File: src/rtl/seq_multiplier_16_pkg.sv
// ---------------------------------------------------------------------------
// seq_multiplier_16_pkg
// Shared definitions for the 16-bit sequential shift-add multiplier.
//   DATA_W      : datapath operand width (product is 2*DATA_W bits)
//   MUL_CNT_W   : iteration counter width, 2**MUL_CNT_W >= DATA_W
//   mul_state_e : multiplier control states (2-bit encoding)
// ---------------------------------------------------------------------------
package seq_multiplier_16_pkg;

  localparam int DATA_W    = 16;
  localparam int MUL_CNT_W = 4;

  typedef enum logic [1:0] {
    MUL_IDLE = 2'b00,
    MUL_RUN  = 2'b01,
    MUL_DONE = 2'b10
  } mul_state_e;

  // Number of iterations a multiply takes for a given operand width.
  function automatic int mul_steps(input int width);
    return width;
  endfunction

endpackage

File: src/rtl/seq_multiplier_16_mult_step.sv
// ---------------------------------------------------------------------------
// seq_multiplier_16_mult_step
// One combinational shift-add iteration of the multiplier.
//   p      in  2*WIDTH  current partial-product / multiplier register
//   a      in  WIDTH    captured multiplicand
//   p_next out 2*WIDTH  register value after this iteration
// The upper half of p is added to a with a ripple of full-adder cells,
// keeping the carry-out so that the WIDTH+1-bit sum is never truncated.
// If p[0] is set the sum (with carry) replaces the upper half before the
// right shift; otherwise p is simply shifted right by one.
// ---------------------------------------------------------------------------
module seq_multiplier_16_mult_step #(
  parameter int WIDTH = 16
) (
  input  logic [2*WIDTH-1:0] p,
  input  logic [WIDTH-1:0]   a,
  output logic [2*WIDTH-1:0] p_next
);

  logic [WIDTH-1:0] sum;
  logic             carry_out;

  // Ripple-carry chain of full-adder cells: s = x^y^c, co = x&y | c&(x^y).
  always_comb begin
    logic c;
    logic x;
    logic y;
    c   = 1'b0;
    sum = '0;
    for (int i = 0; i < WIDTH; i++) begin
      x      = p[WIDTH+i];
      y      = a[i];
      sum[i] = x ^ y ^ c;
      c      = (x & y) | (c & (x ^ y));
    end
    carry_out = c;
  end

  always_comb begin
    if (p[0]) begin
      p_next = {carry_out, sum, p[WIDTH-1:1]};
    end else begin
      p_next = {1'b0, p[2*WIDTH-1:1]};
    end
  end

endmodule

File: src/rtl/seq_multiplier_16.sv
// ---------------------------------------------------------------------------
// seq_multiplier_16
// Multi-cycle unsigned shift-add multiplier (MULT/MULTU datapath block).
//   clk           in   1      system clock, rising edge
//   reset         in   1      synchronous active-high reset
//   start         in   1      multiply request, accepted in IDLE or DONE
//   multiplicand  in   WIDTH  operand A, captured on accepted start
//   multiplier    in   WIDTH  operand B, captured on accepted start
//   product_lo    out  WIDTH  low half of A*B
//   product_hi    out  WIDTH  high half of A*B
//   busy          out  1      iteration sequence in progress
//   done          out  1      one-cycle pulse, product valid
//
// state    | meaning
// ---------+-----------------------------------------------------------
// MUL_IDLE | waiting for start; outputs hold the previous product
// MUL_RUN  | one shift-add step per edge, WIDTH steps in total
// MUL_DONE | product valid for one cycle; start here restarts directly
//
// Start accepted at edge k: busy from k, done in the cycle after edge
// k+WIDTH, one result every WIDTH+1 cycles when started back to back.
// Products are driven straight from the P register, so they change while
// a run is in progress and hold the last result through IDLE.
// CNT_W must satisfy 2**CNT_W >= WIDTH.
// ---------------------------------------------------------------------------
module seq_multiplier_16
  import seq_multiplier_16_pkg::*;
#(
  parameter int WIDTH = DATA_W,
  parameter int CNT_W = MUL_CNT_W
) (
  input  logic             clk,
  input  logic             reset,
  input  logic             start,
  input  logic [WIDTH-1:0] multiplicand,
  input  logic [WIDTH-1:0] multiplier,
  output logic [WIDTH-1:0] product_lo,
  output logic [WIDTH-1:0] product_hi,
  output logic             busy,
  output logic             done
);

  localparam logic [CNT_W-1:0] LAST_STEP = CNT_W'(mul_steps(WIDTH) - 1);

  mul_state_e         state;
  logic [CNT_W-1:0]   cnt;
  logic [WIDTH-1:0]   a_reg;
  logic [2*WIDTH-1:0] p_reg;
  logic [2*WIDTH-1:0] p_next;

  seq_multiplier_16_mult_step #(
    .WIDTH (WIDTH)
  ) u_step (
    .p      (p_reg),
    .a      (a_reg),
    .p_next (p_next)
  );

  always_ff @(posedge clk) begin
    if (reset) begin
      state <= MUL_IDLE;
      cnt   <= '0;
      a_reg <= '0;
      p_reg <= '0;
      busy  <= 1'b0;
      done  <= 1'b0;
    end else begin
      case (state)
        // DONE behaves like IDLE for start acceptance, which gives
        // back-to-back operation without an idle bubble.
        MUL_IDLE, MUL_DONE: begin
          done <= 1'b0;
          if (start) begin
            a_reg <= multiplicand;
            p_reg <= {{WIDTH{1'b0}}, multiplier};
            cnt   <= '0;
            state <= MUL_RUN;
            busy  <= 1'b1;
          end else begin
            state <= MUL_IDLE;
            busy  <= 1'b0;
          end
        end

        // start is deliberately not looked at here.
        MUL_RUN: begin
          p_reg <= p_next;
          cnt   <= cnt + CNT_W'(1);
          if (cnt == LAST_STEP) begin
            state <= MUL_DONE;
            busy  <= 1'b0;
            done  <= 1'b1;
          end
        end

        default: begin
          state <= MUL_IDLE;
          busy  <= 1'b0;
          done  <= 1'b0;
        end
      endcase
    end
  end

  assign product_hi = p_reg[2*WIDTH-1:WIDTH];
  assign product_lo = p_reg[WIDTH-1:0];

endmodule

File: config.mk
export PLATFORM = asap7
export DESIGN_NAME = seq_multiplier_16
export DESIGN_NICKNAME = d
export VERILOG_FILES = /design/src/rtl/seq_multiplier_16_pkg.sv /design/src/rtl/seq_multiplier_16_mult_step.sv /design/src/rtl/seq_multiplier_16.sv
export SDC_FILE = /design/constraint.sdc
export NUM_CORES = 1
export LEC_CHECK = 0
export ABC_AREA = 1
export BUFFER_PORTS_ARGS = -buffer_cell BUFx3_ASAP7_75t_R
export CAP_MARGIN = 25
export CORE_MARGIN = 1
export CORE_UTILIZATION = 30
export CORNER = BC
export CTS_CLUSTER_DIAMETER = 30
export DETAILED_ROUTE_END_ITERATION = 7
export MAX_ROUTING_LAYER = M5
export PLACE_DENSITY = 0.51
export SLEW_MARGIN = 20
export SYNTH_ARGS = -nofsm -noshare
export SYNTH_HDL_FRONTEND = slang
export SYNTH_SLANG_ARGS = --single-unit
File: constraint.sdc
# times in ps, capacitances in fF
create_clock -name clk -period 1559 [get_ports clk]
set_input_delay 311.8 -clock clk [delete_from_list [all_inputs] [get_ports clk]]
set_output_delay 311.8 -clock clk [all_outputs]
set_load 2 [all_outputs]
File: asap7_excerpts/config.mk
# From asap7/config.mk (excerpt)
# The design's config.mk overrides what is set with ?=.
export DONT_USE_CELLS          = *x1p*_ASAP7* *xp*_ASAP7*
export DONT_USE_CELLS          += SDF* ICG*
export IO_PLACER_H             ?= M4
export IO_PLACER_V             ?= M5
export PLACE_DENSITY ?= 0.60
export MIN_ROUTING_LAYER       ?= M2
export MIN_CLK_ROUTING_LAYER   ?= M4
export MAX_ROUTING_LAYER       ?= M7
File: asap7_excerpts/tech.lef
# From asap7/lef/asap7_tech_1x_201209.lef (excerpt)
LAYER M2
  TYPE ROUTING ;
  DIRECTION HORIZONTAL ;
  WIDTH 0.018 ;
  PITCH 0.045 0.036 ;
END M2
LAYER M3
  TYPE ROUTING ;
  DIRECTION VERTICAL ;
  PITCH 0.036 ;
  WIDTH 0.018 ;
END M3
LAYER M4
  TYPE ROUTING ;
  DIRECTION HORIZONTAL ;
  PITCH 0.048 ;
  WIDTH 0.024 ;
END M4
LAYER M5
  TYPE ROUTING ;
  DIRECTION VERTICAL ;
  PITCH 0.048 ;
  WIDTH 0.024 ;
END M5
LAYER M6
  TYPE ROUTING ;
  DIRECTION HORIZONTAL ;
  PITCH 0.064 ;
  WIDTH 0.032 ;
END M6
LAYER M7
  TYPE ROUTING ;
  DIRECTION VERTICAL ;
  PITCH 0.064 ;
  WIDTH 0.032 ;
  TYPE ROUTING ;
  DIRECTION VERTICAL ;
END M7
# From asap7/lef/asap7sc7p5t_28_R_1x_220121a.lef (excerpt)
SITE asap7sc7p5t
  CLASS CORE ;
  SIZE 0.054 BY 0.270 ;
END asap7sc7p5t
File: asap7_excerpts/setRC.tcl
# From asap7/setRC.tcl (excerpt)
# kohm/um and fF/um, for estimates until the routed wires are extracted.
set_layer_rc -layer M2 -resistance 4.62311E-02 -capacitance 1.84542E-01
set_layer_rc -layer M3 -resistance 3.63251E-02 -capacitance 1.53955E-01
set_layer_rc -layer M4 -resistance 2.03083E-02 -capacitance 1.89434E-01
set_layer_rc -layer M5 -resistance 1.93005E-02 -capacitance 1.71593E-01
set_layer_rc -layer M6 -resistance 1.18619E-02 -capacitance 1.76146E-01
set_layer_rc -layer M7 -resistance 1.25311E-02 -capacitance 1.47030E-01
set_wire_rc -signal -resistance 3.23151E-02 -capacitance 1.73323E-01
set_wire_rc -clock -resistance 5.13971E-02 -capacitance 1.44549E-01
File: asap7_excerpts/cells.lib
/* Parts of the Liberty data used for synthesis and timing (excerpt, values as in the source). It
   holds, for a selection of cell families, the type with the most total area after synthesis (run
   1). Some cells of the worst setup path after synthesis (run 1) are included. Delay tables are
   given for some arcs of that path. Units and nominal conditions, the same in each file, are given
   once. Everything else is left out. */
/* asap7/lib/NLDM/asap7sc7p5t_INVBUF_RVT_FF_nldm_220122.lib.gz */
library (asap7sc7p5t_INVBUF_RVT_FF_nldm_211120) {
  delay_model : table_lookup;
  capacitive_load_unit (1,ff);
  leakage_power_unit : "1pW";
  time_unit : "1ps";
  voltage_unit : "1V";
  nom_temperature : 0;
  nom_voltage : 0.77;
  operating_conditions (PVT_0P77V_0C) {
    process : 1;
    temperature : 0;
    voltage : 0.77;
  }
  lu_table_template (delay_template_7x7_x1) {
    variable_1 : input_net_transition;
    variable_2 : total_output_net_capacitance;
  }
  cell (INVx1_ASAP7_75t_R) {
    area : 0.04374;
    pin (Y) {
      direction : output;
      function : "!A";
      timing () {
        related_pin : "A";
        timing_sense : negative_unate;
        timing_type : combinational;
        cell_rise (delay_template_7x7_x1) {
          index_1 ("5, 10, 20, 40, 80, 160, 320");
          index_2 ("0.72, 1.44, 2.88, 5.76, 11.52, 23.04, 46.08");
          values ( \
            "5.14806, 7.10554, 10.9386, 18.4988, 33.611, 63.8098, 124.057", \
            "6.61307, 8.77241, 12.5882, 20.1878, 35.2695, 65.3812, 125.717", \
            "8.68634, 11.5546, 16.0743, 23.6779, 38.7117, 68.7532, 129.057", \
            "11.5826, 15.3862, 21.4407, 30.6086, 45.8807, 76.0423, 136.01", \
            "15.5679, 20.7902, 28.861, 41.2033, 59.6935, 89.9615, 149.886", \
            "21.3729, 28.3053, 39.0587, 55.8996, 80.5968, 117.616, 178.899", \
            "30.1036, 39.2435, 53.6985, 75.924, 109.691, 159.007, 233.942" \
          );
        }
      }
    }
    pin (A) {
      direction : input;
      capacitance : 0.683716;
    }
  }
}
/* asap7/lib/NLDM/asap7sc7p5t_SIMPLE_RVT_FF_nldm_211120.lib.gz */
library (asap7sc7p5t_SIMPLE_RVT_FF_nldm_250407) {
  lu_table_template (delay_template_7x7) {
    variable_1 : input_net_transition;
    variable_2 : total_output_net_capacitance;
  }
  cell (NAND2x1_ASAP7_75t_R) {
    area : 0.08748;
    cell_leakage_power : 73.0228;
    leakage_power () {
      value : 73.0228;
    }
    pin (Y) {
      direction : output;
      function : "(!A) + (!B)";
    }
    pin (A) {
      direction : input;
      capacitance : 1.07898;
    }
    pin (B) {
      direction : input;
      capacitance : 1.08055;
    }
  }
  cell (NOR2x1_ASAP7_75t_R) {
    area : 0.08748;
    cell_leakage_power : 45.8729;
    leakage_power () {
      value : 45.8729;
    }
    pin (Y) {
      direction : output;
      function : "(!A * !B)";
      timing () {
        related_pin : "A";
        timing_sense : negative_unate;
        timing_type : combinational;
        cell_rise (delay_template_7x7) {
          index_1 ("5, 10, 20, 40, 80, 160, 320");
          index_2 ("0.72, 1.44, 2.88, 5.76, 11.52, 23.04, 46.08");
          values ( \
            "6.86443, 8.7756, 12.5136, 19.903, 34.6269, 64.0376, 122.84", \
            "8.09743, 10.0696, 13.8263, 21.2394, 35.9857, 65.4102, 124.214", \
            "9.68593, 12.0373, 16.2116, 23.694, 38.4751, 67.9067, 126.715", \
            "11.8207, 14.7139, 19.708, 28.227, 43.2802, 72.8003, 131.671", \
            "14.3046, 18.1744, 24.5239, 34.8944, 52.2046, 82.3969, 141.324", \
            "17.0951, 22.3245, 30.7872, 44.084, 65.2124, 100.05, 160.623", \
            "20.6172, 27.5904, 38.7637, 56.2782, 83.3718, 126.063, 195.986" \
          );
        }
      }
    }
    pin (A) {
      direction : input;
      capacitance : 1.08944;
    }
    pin (B) {
      direction : input;
      capacitance : 1.10419;
    }
  }
}
/* asap7/lib/NLDM/asap7sc7p5t_SEQ_RVT_FF_nldm_220123.lib */
library (asap7sc7p5t_SEQ_RVT_FF_nldm_220123) {
  cell (DFFHQNx1_ASAP7_75t_R) {
    area : 0.2916;
    leakage_power () {
      value : 150.698;
    }
    pin (QN) {
      direction : output;
      function : "IQN";
    }
    pin (CLK) {
      direction : input;
      capacitance : 0.52201;
    }
    pin (D) {
      direction : input;
      capacitance : 0.62135;
    }
    ff (IQN,IQNN) {
      clocked_on : "CLK";
      next_state : "!D";
    }
  }
}
== Yosys cells after proc, flatten, opt, wreduce, memory -nomap -nowiden ==
Cells that the tools add are included.
Widths: inputs -> output; s select.

* Muxes and demuxes: 11
* Equal/unequal tests: 5
* Reduce and logical (&&, ||, !) cells: 6
* Bitwise logic cells: 78
* Add/sub/neg operators: 1

{| class="wikitable"
|+ Operator list
! kind !! number
|-
| $mux 32 || 2
|-
| $pmux 32 s2 || 1
|-
| $and 1x1->1 || 31
|-
| $xor 1x1->1 || 31
|-
| $or 1x1->1 || 15
|-
| $pmux 4 s2 || 1
|-
| $add 4x1->4 const B || 1
|-
| $eq 4x4->1 const B || 1
|-
| $mux 4 || 1
|-
| $ne 2x2->1 const B || 2
|-
| $pmux 2 s2 || 1
|-
| $reduce_and 2->1 || 2
|-
| $reduce_or 2->1 || 2
|-
| $mux 1 || 3
|-
| $eq 2x1->1 const B || 1
|-
| $eq 2x2->1 const B || 1
|-
| $logic_not 2->1 || 1
|-
| $mux 2 || 1
|-
| $pmux 1 s2 || 1
|-
| $reduce_bool 2->1 || 1
|-
| $not 1->1 || 1
|}

* Bits in registers: 56
* Logic and storage cells: 107
* Output and inout port bits: 34
* Bits of input ports: 35

== Longest topological paths before layout ==
Gate-level depths: netlist (run 1).

* Word-level depth: 33
* Depth in mapped cells: 35
* Mapped depth without buffers: 35

== Hierarchy ==
Synthesis (run 1) repeated with hierarchy kept, for this count alone.

* Cells, all modules: 420
* Area total of the unflattened synthesis: 49.441 um^2

{| class="wikitable"
|+ Modules (own cells, without submodules)
! module !! seq. area each (um^2) !! instances !! area an instance (um^2) !! cells an instance
|-
| seq_multiplier_16 || 16.038 || 1 || 40.824 || 337
|-
| seq_multiplier_16_mult_step || 0.000 || 1 || 8.617 || 83
|}

== Worst setup path after synthesis (run 1) ==
Ideal clock, no wire load.

* Kind: register -> register
* From: register p_reg[16]
* To: register p_reg[30]
* Setup time: 13.9 ps
* Stages on the path, launching flop included: 36
* Setup slack: 1018.1 ps
* Period minus slack after synthesis: 540.9 ps
* Data required time: 1545.1 ps
* Arrival time: 527.0 ps
* Cells stage by stage: DFFHQNx1 > INVx1 > NAND2x1 > FAx1 > INVx1 > FAx1 > INVx1 > FAx1 > INVx1 > FAx1 > INVx1 > FAx1 > INVx1 > FAx1 > INVx1 > FAx1 > INVx1 > FAx1 > INVx1 > FAx1 > INVx1 > FAx1 > INVx1 > FAx1 > INVx1 > FAx1 > INVx1 > FAx1 > INVx1 > FAx1 > INVx1 > FAx1 > NOR2x1 > NOR2x1 > OAI21x1 > AOI21x1

* Longest elaborated chain between the ends: 32

{| class="wikitable"
|+ RTL lines
! what !! RTL line !! text
|-
| from (decl) || seq_multiplier_16.sv:48 || <nowiki>logic [2*WIDTH-1:0] p_reg;</nowiki>
|-
| from (signal assigned) || seq_multiplier_16.sv:75 || <nowiki>p_reg <= {{WIDTH{1'b0}}, multiplier};</nowiki>
|-
| from (signal assigned) || seq_multiplier_16.sv:87 || <nowiki>p_reg <= p_next;</nowiki>
|-
| $and 1x1->1 (2 in series) || seq_multiplier_16_mult_step.sv:34 || <nowiki>c = (x & y) | (c & (x ^ y));</nowiki>
|-
| $or 1x1->1 || seq_multiplier_16_mult_step.sv:34 ||
|-
| $and 1x1->1 || seq_multiplier_16_mult_step.sv:34 ||
|-
| $or 1x1->1 || seq_multiplier_16_mult_step.sv:34 ||
|-
| $and 1x1->1 || seq_multiplier_16_mult_step.sv:34 ||
|-
| $or 1x1->1 || seq_multiplier_16_mult_step.sv:34 ||
|-
| $and 1x1->1 || seq_multiplier_16_mult_step.sv:34 ||
|-
| $or 1x1->1 || seq_multiplier_16_mult_step.sv:34 ||
|-
| [15 not listed] || -- ||
|-
| $or 1x1->1 || seq_multiplier_16_mult_step.sv:34 ||
|-
| $and 1x1->1 || seq_multiplier_16_mult_step.sv:34 ||
|-
| $or 1x1->1 || seq_multiplier_16_mult_step.sv:34 ||
|-
| $and 1x1->1 || seq_multiplier_16_mult_step.sv:34 ||
|-
| $or 1x1->1 || seq_multiplier_16_mult_step.sv:34 ||
|-
| $xor 1x1->1 || seq_multiplier_16_mult_step.sv:33 || <nowiki>sum[i] = x ^ y ^ c;</nowiki>
|-
| $mux 32 || seq_multiplier_16_mult_step.sv:40 || <nowiki>if (p[0]) begin</nowiki>
|-
| $pmux 32 s2 || seq_multiplier_16.sv:68 || <nowiki>case (state)</nowiki>
|}

No other way between the ends.
A chain may end at the register's enable or synchronous reset.

== Final worst setup path (run 1) ==
* From: register a_reg[0]
* To: register p_reg[30]

* Longest elaborated chain between the ends: 32

{| class="wikitable"
|+ RTL lines
! what !! RTL line !! text
|-
| from (decl) || seq_multiplier_16.sv:47 || <nowiki>logic [WIDTH-1:0] a_reg;</nowiki>
|-
| from (signal assigned) || seq_multiplier_16.sv:74 || <nowiki>a_reg <= multiplicand;</nowiki>
|-
| $and 1x1->1 (2 in series) || seq_multiplier_16_mult_step.sv:34 ||
|-
| $or 1x1->1 || seq_multiplier_16_mult_step.sv:34 ||
|-
| $and 1x1->1 || seq_multiplier_16_mult_step.sv:34 ||
|-
| $or 1x1->1 || seq_multiplier_16_mult_step.sv:34 ||
|-
| $and 1x1->1 || seq_multiplier_16_mult_step.sv:34 ||
|-
| $or 1x1->1 || seq_multiplier_16_mult_step.sv:34 ||
|-
| $and 1x1->1 || seq_multiplier_16_mult_step.sv:34 ||
|-
| $or 1x1->1 || seq_multiplier_16_mult_step.sv:34 ||
|-
| [15 not listed] || -- ||
|-
| $or 1x1->1 || seq_multiplier_16_mult_step.sv:34 ||
|-
| $and 1x1->1 || seq_multiplier_16_mult_step.sv:34 ||
|-
| $or 1x1->1 || seq_multiplier_16_mult_step.sv:34 ||
|-
| $and 1x1->1 || seq_multiplier_16_mult_step.sv:34 ||
|-
| $or 1x1->1 || seq_multiplier_16_mult_step.sv:34 ||
|-
| $xor 1x1->1 || seq_multiplier_16_mult_step.sv:33 ||
|-
| $mux 32 || seq_multiplier_16_mult_step.sv:40 ||
|-
| $pmux 32 s2 || seq_multiplier_16.sv:68 ||
|}

No other way between the ends.

== Cells and area after synthesis (run 1), for the excerpt's cell types ==
{| class="wikitable"
|+ Cells by type
! cell type !! number !! area (um^2)
|-
| DFFHQNx1 || 55 || 16.038
|-
| NAND2x1 || 45 || 3.937
|-
| NOR2x1 || 43 || 3.762
|-
| INVx1 || 51 || 2.231
|-
| other types (18) || 143 || 17.423
|-
| all cells || 337 || 43.390
|}

== Cell delays on the worst setup path before layout (run 1) ==
Ideal clock, no wire load.

* Kind: register -> register
* Launch clock arrival: 0.0 ps

{| class="wikitable"
|+ Arcs
! cell type !! timing arc !! transitions !! input slew (ps) !! fanout !! load capacitance (fF) !! cell delay (ps)
|-
| DFFHQNx1 || CLK -> QN || rise -> fall || 0.0 || 1 || 0.68 || 30.5
|-
| INVx1 || A -> Y || fall -> rise || 12.7 || 4 || 5.24 || 19.7
|-
| NAND2x1 || A -> Y || rise -> fall || 33.2 || 1 || 1.65 || 11.3
|-
| FAx1 || CI -> CON || fall -> rise || 13.7 || 1 || 0.68 || 15.8
|-
| INVx1 || A -> Y || rise -> fall || 27.3 || 1 || 1.65 || 11.9
|-
| FAx1 || CI -> CON || fall -> rise || 14.5 || 1 || 0.68 || 16.1
|-
| INVx1 || A -> Y || rise -> fall || 27.3 || 1 || 1.65 || 11.9
|-
| FAx1 || CI -> CON || fall -> rise || 14.5 || 1 || 0.68 || 16.1
|-
| INVx1 || A -> Y || rise -> fall || 27.3 || 1 || 1.65 || 11.9
|-
| FAx1 || CI -> CON || fall -> rise || 14.5 || 1 || 0.68 || 16.1
|-
| INVx1 || A -> Y || rise -> fall || 27.3 || 1 || 1.65 || 11.9
|-
| FAx1 || CI -> CON || fall -> rise || 14.5 || 1 || 0.68 || 16.1
|-
| [12 not listed] || -- || -- || -- || -- || -- || --
|-
| INVx1 || A -> Y || rise -> fall || 27.3 || 1 || 1.65 || 11.9
|-
| FAx1 || CI -> CON || fall -> rise || 14.5 || 1 || 0.68 || 16.1
|-
| INVx1 || A -> Y || rise -> fall || 27.3 || 1 || 1.65 || 11.9
|-
| FAx1 || CI -> CON || fall -> rise || 14.5 || 1 || 0.68 || 16.1
|-
| INVx1 || A -> Y || rise -> fall || 27.3 || 1 || 1.65 || 11.9
|-
| FAx1 || CI -> CON || fall -> rise || 14.5 || 1 || 0.68 || 16.1
|-
| INVx1 || A -> Y || rise -> fall || 27.3 || 1 || 1.65 || 11.9
|-
| FAx1 || CI -> SN || fall -> rise || 14.5 || 1 || 1.10 || 32.7
|-
| NOR2x1 || B -> Y || rise -> fall || 34.4 || 1 || 1.09 || 12.1
|-
| NOR2x1 || A -> Y || fall -> rise || 13.7 || 1 || 1.38 || 10.6
|-
| OAI21x1 || B -> Y || rise -> fall || 14.5 || 1 || 1.09 || 9.5
|-
| AOI21x1 || A2 -> Y || fall -> rise || 12.4 || 1 || 0.62 || 8.9
|}

* Arrival time: 527.0 ps
* Data required time: 1545.1 ps
* Setup slack: 1018.1 ps

==> results of run 1 <==
-- layer usage --
layer | vias up | GRT usage [%]
M7 | - | -
M6 | 0 | -
M5 | 0 | 1.83
M4 | 45 | 2.32
M3 | 111 | 11.1
M2 | 1529 | 12.6
M1 | 1138 | -
-- final timing paths --
kind | startpoint | cells past startpoint | slack [ps] | endpoint
max | a_reg[0]$_SDFFE_PP0P_ | 35 | 993 | p_reg[30]$_SDFFE_PP0P_
min | p_reg[7]$_SDFFE_PP0P_ | 2 | 46 | p_reg[6]$_SDFFE_PP0P_
max reg2reg | a_reg[0]$_SDFFE_PP0P_ | 35 | 993 | p_reg[30]$_SDFFE_PP0P_
min reg2reg | p_reg[7]$_SDFFE_PP0P_ | 2 | 46 | p_reg[6]$_SDFFE_PP0P_
-- layout make-up --
class,count,area [um^2],share of cell area (%)
Inverter,54,2.41,4.73
Sequential cell,55,16.0,31.6
Clock buffer,7,0.860,1.69
Tap cell,88,2.57,5.05
Multi-Input combinational cell,208,23.0,45.3
Timing Repair Buffer,68,5.95,11.7
-- stage by stage --
step	util [%]	cell area (um^2)	hold slack, ps	setup WS (ps)	power [mW]
after floorplan	-	43.4	46.3	1018	0.0856
after global placement	35.1	50.0	46.6	986	0.0921
after detailed placement	35.1	50.0	46.3	986	0.0921
after CTS	35.7	50.8	46.8	987	0.122
after global routing	35.7	50.8	48.3	959	0.125
final	35.7	50.8	45.7	993	0.120
-- power by group --
group          internal, mW  switching, mW  total (mW)
sequential           0.0572        0.00361      0.0608
clock                0.0136         0.0170      0.0307
combinational        0.0127         0.0161      0.0288
-- logic make-up (layout without fill, tap and decap cells) --
kind of cell    count (synthesis)  count (layout)  share of synthesized area [%]
fa+ha+maj                      15              15                           7.06
flops                          55              55                           37.0
compound gates                 96              96                           25.7
buf+inv                        74             129                           10.0
xor+xnor                        1               1                          0.370
simple gates                   96              96                           19.9
-- synth_stat cells --
cell      number  area (um^2)
INVx1         51         2.23
AOI21x1       29         3.38
DFFHQNx1      55         16.0
NAND2x2        2        0.292
AOI22x1       10         1.46
BUFx2          6        0.437
NOR2x1        43         3.76
OA21x2        12         1.22
AND2x2         2        0.175
XOR2x2         1        0.160
FAx1          15         3.06
BUFx3          8        0.700
AO21x1         6        0.525
OR2x2          1       0.0875
BUFx4f         2        0.233
NOR2x2         2        0.292
BUFx6f         4        0.583
OAI21x1       23         2.68
AND3x1         1       0.0875
INVx2          3        0.175
NAND2x1       45         3.94
OA211x2       16         1.87
-- worst min-delay path, delay by kind of cell (launching register included) --
family | cells | cell delay [ps]
compound gates | 1 | 17
flops | 1 | 39
simple gates | 1 | 6
==> impl_metrics.py, run 1 <==
metrics = {
    "run_status": {
        "status": "complete, no violations",
    },
    "detailed_routing": {
        "drt-vias-per-instance": 5.88,
        "dr_wl_m3_um": 411,
        "wl_m2_um": 369,
        "highest_layer": "M5",
        "route.m4.wl_um": 51,
        "wl_per_cell_um": 1.81,
        "drc": 0,
        "drtIter0Drc": 47,
        "vias": 2823,
        "dr.pass1.iters": 3,
        "finalWirelength_um": 868,
        "ant_nets": 0,
    },
    "clock_network": {
        "htreeDepth": 2,
        "postCtsHoldBufs": 0,
        "cts_tree": "done",
        "insertion_delay_ps": 46,
        "clkTransAtPathRegs_ps": 22,
        "clock_path_buffers": 2,
        "clock_tree.root_cell": "BUFx4",
        "numCtsBuffers": 5,
        "cts_resized": 0,
        "cts_setup_buffers": 0,
        "clock_sinks": 55,
    },
    "timing": {
        "setup_viol": 0,
        "fin_crit_sh_pct": 36.3,
        "skew_ps": 3.66,
        "fin_tns_setup_ps": 0,
        "fmax_mhz": 1770,
        "finalMaxSlewViolations": 0,
        "worst_slew_pin_slew_ps": 149,
        "slew_headroom_pct": 53.3,
        "rsz0062_at_grt": "no",
        "timing.final.hold_violations": 0,
        "period_minus_slack_ps": 566,
    },
    "yosys": {
        "syn_area_per_cell_um2": 0.129,
        "syn_area_um2": 43.4,
        "synth_cell_types": 22,
        "syn_nets": 387,
        "yosysSeqAreaShare_pct": 37.0,
        "ys_seq_elements": 55,
        "synth_cells": 337,
        "synth_warnings": 1,
    },
    "die": {
        "fp.dieArea_um2": 197,
        "die_w_um": 14.0,
        "rows": 44,
        "core-area_um2": 142,
        "die_y_um": 14.0,
        "initial_core_util_pct": 30.5,
        "ios": 69,
    },
    "worst_setup_path": {
        "critPathBufInv": 15,
        "critPathCaptureType": "register",
        "slowest_delay_ps": 42,
        "path_class": "register to register",
        "cp.required_ps": 1592,
        "worstPathMaxFanout": 2,
        "worstPathArrival_ps": 599,
        "slowest_stage": "DFFHQNx1",
        "cp-start-kind": "register",
        "path_delay_family": "adder cells",
    },
    "final_layout": {
        "instances_no_fill": 480,
        "final_cell_mix": "BUFx3, DFFHQNx1, INVx1, NAND2x1, NOR2x1",
        "nets": 442,
        "final_common_cell": "BUFx3",
        "largest_reg_flops": 32,
        "antenna_cells": 0,
        "syn2layout_area_growth_pct": 17.1,
        "fillers": 706,
        "drive_above_1_share_pct": 29.1,
    },
    "run": {
        "drv_cap": 0,
    },
    "global_route": {
        "grt_max_degree": 41,
        "grt-ovfl-total": 0,
        "grt_pass1_wl_um": 1400,
        "grt_pass1_vias": 2869,
        "grt.total_usage_pct": 7.43,
    },
    "hold_path": {
        "hp-class": "register to register",
    },
    "power": {
        "vdd.ir_drop.worst_v": 0.000522,
        "leakage_nw": 30.0,
        "powerDensity_mw_per_mm2": 2370,
    },
    "place": {
        "hpwl_um": 610,
        "place_congestion": 0.543,
        "dp.cells": 473,
        "portBuffers": 68,
    },
}
No activity file was read; power rests on OpenSTA's default activity.
==> run 2: changes to the inputs <==
--- a/config.mk
+++ b/config.mk
@@ -14,7 +14,7 @@
 export CTS_CLUSTER_DIAMETER = 30
 export DETAILED_ROUTE_END_ITERATION = 7
 export MAX_ROUTING_LAYER = M5
-export PLACE_DENSITY = 0.51
+export PLACE_DENSITY = 0.53
 export SLEW_MARGIN = 20
 export SYNTH_ARGS = -nofsm -noshare
 export SYNTH_HDL_FRONTEND = slang
==> constraint.sdc (replaced) <==
# times in ps, capacitances in fF
create_clock -name clk -period 495 [get_ports clk]
set_input_delay 99 -clock clk [delete_from_list [all_inputs] [get_ports clk]]
set_output_delay 99 -clock clk [all_outputs]
set_load 2 [all_outputs]
==> impl_metrics.py, run 2 (synthesis gave the netlist of run 1 again) <==
metrics = {
    "run_status": {
        "status": "finished with violations",
        "violations": "setup timing",
    },
    "die": {
        "core-area_um2": 142,
        "die_y_um": 14.0,
        "fp.dieArea_um2": 197,
        "die_w_um": 14.0,
        "initial_core_util_pct": 30.5,
        "rows": 44,
        "ios": 69,
    },
    "timing": {
        "fin_tns_setup_ps": -153,
        "rsz0062_at_grt": "yes",
        "period_minus_slack_ps": 564,
        "timing.final.hold_violations": 0,
        "skew_ps": 3.15,
        "fmax_mhz": 1770,
        "finalMaxSlewViolations": 0,
        "setup_viol": 4,
        "fin_crit_sh_pct": 114,
        "post-route-worst-setup-slack_ps": -69.3,
        "fin_hold_ws_ps": 46.7,
        "worst_slew_pin_slew_ps": 145,
        "slew_headroom_pct": 54.8,
    },
    "place": {
        "hpwl_um": 593,
        "portBuffers": 68,
        "place_congestion": 0.542,
    },
    "detailed_routing": {
        "drt-vias-per-instance": 5.78,
        "drc": 0,
        "ant_nets": 0,
        "vias": 2821,
        "dr_wl_m3_um": 407,
        "finalWirelength_um": 856,
        "wl_m2_um": 358,
        "wl_per_cell_um": 1.75,
        "route.m4.wl_um": 54,
        "drtIter0Drc": 33,
        "dr.pass1.iters": 2,
    },
    "global_route": {
        "grt_max_degree": 41,
        "grt.total_usage_pct": 7.45,
        "grt_pass1_wl_um": 1400,
        "grt-ovfl-total": 0,
        "grt_pass1_vias": 2935,
    },
    "clock_network": {
        "clkTransAtPathRegs_ps": 23,
        "clock_path_buffers": 2,
        "clock_sinks": 55,
        "insertion_delay_ps": 46,
        "htreeDepth": 2,
        "postCtsHoldBufs": 0,
        "clock_tree.root_cell": "BUFx4",
        "cts_tree": "done",
        "numCtsBuffers": 5,
    },
    "worst_setup_path": {
        "path_class": "register to register",
        "critPathCaptureType": "register",
        "cp-start-kind": "register",
        "worstPathMaxFanout": 2,
        "worstPathArrival_ps": 597,
        "slowest_delay_ps": 41,
        "slowest_stage": "DFFHQNx1",
        "cp.required_ps": 528,
    },
    "final_layout": {
        "final_common_cell": "BUFx3",
        "syn2layout_area_growth_pct": 18.4,
        "antenna_cells": 0,
        "drive_above_1_share_pct": 30.8,
        "final_cell_mix": "BUFx3, DFFHQNx1, INVx1, NAND2x1, NOR2x1",
        "largest_reg_flops": 32,
        "nets": 449,
    },
    "power": {
        "powerDensity_mw_per_mm2": 7310,
        "leakage_nw": 30.6,
        "total_power_mw": 0.376,
        "vdd.ir_drop.worst_v": 0.00162,
    },
    "hold_path": {
        "hp-class": "register to register",
    },
    "run": {
        "drv_cap": 0,
    },
}
[run 2: cell count changes in the layout (fill, tap and decap cells not counted)]
cell,delta
INVx2,+1
BUFx2,+1
BUFx3,+7
BUFx4f,+1
INVx1,-1
BUFx12,-1
[run 2: area by class of cell]
type / count / area (um^2)
repair buffers: 75 / 6.56
flip-flops and latches: 55 / 16.0
clock buffers: 8 / 0.816
inverters: 54 / 2.42
fillers: 715 / 91.0
well taps: 88 / 2.57
multi-input cells: 208 / 23.0
[run 2: worst paths after layout]
check	from	depth (start not counted)	to	slack [ps]
hold / removal	done$_SDFFE_PP0P_	2	done$_SDFFE_PP0P_	47
setup / recovery	a_reg[0]$_SDFFE_PP0P_	35	p_reg[30]$_SDFFE_PP0P_	-69
hold reg to reg	done$_SDFFE_PP0P_	2	done$_SDFFE_PP0P_	47
setup reg to reg	a_reg[0]$_SDFFE_PP0P_	35	p_reg[30]$_SDFFE_PP0P_	-69
[run 2: critical path, delay by kind of cell, from the launching register on]
kind	cells	cell delay, ps
AO/OA/AOI/OAI	2	23
flip-flops	1	41
buffers and inverters	15	183
adder cells (fa/ha/maj)	15	267
AND/OR/NAND/NOR	3	36
[run 2: power breakdown]
group	switching [mW]	leakage, nW	internal [mW]
registers	0.0114	8.95	0.180
logic	0.0512	21.0	0.0415
clock network	0.0546	0.598	0.0368
[run 2: timing repair]
item                       in CTS  in global routing
setup buffers                   0                  0
setup endpoints to repair       4                  5
pin swaps                       0                  1
gates resized for setup         0                  0
[run 2: layer usage]
metal	part of all wire [%]	global-route usage, %
M2	42	12.3
M3	48	11.2
M4	6.3	2.26
M5	4.2	2.21
M6	0	-
M7	0	-
[run 2: metrics by stage]
stage | worst slack, ps | util [%] | instances | area [um^2]
after floorplan | -41.3 | - | 337 | 43.4
after global placement | -63.0 | 35.5 | 480 | 50.6
after detailed placement | -65.8 | 35.5 | 480 | 50.6
after CTS | -75.1 | 36.1 | 488 | 51.4
after global routing | -108 | 36.1 | 488 | 51.4
final | -69.3 | 36.1 | 488 | 51.4
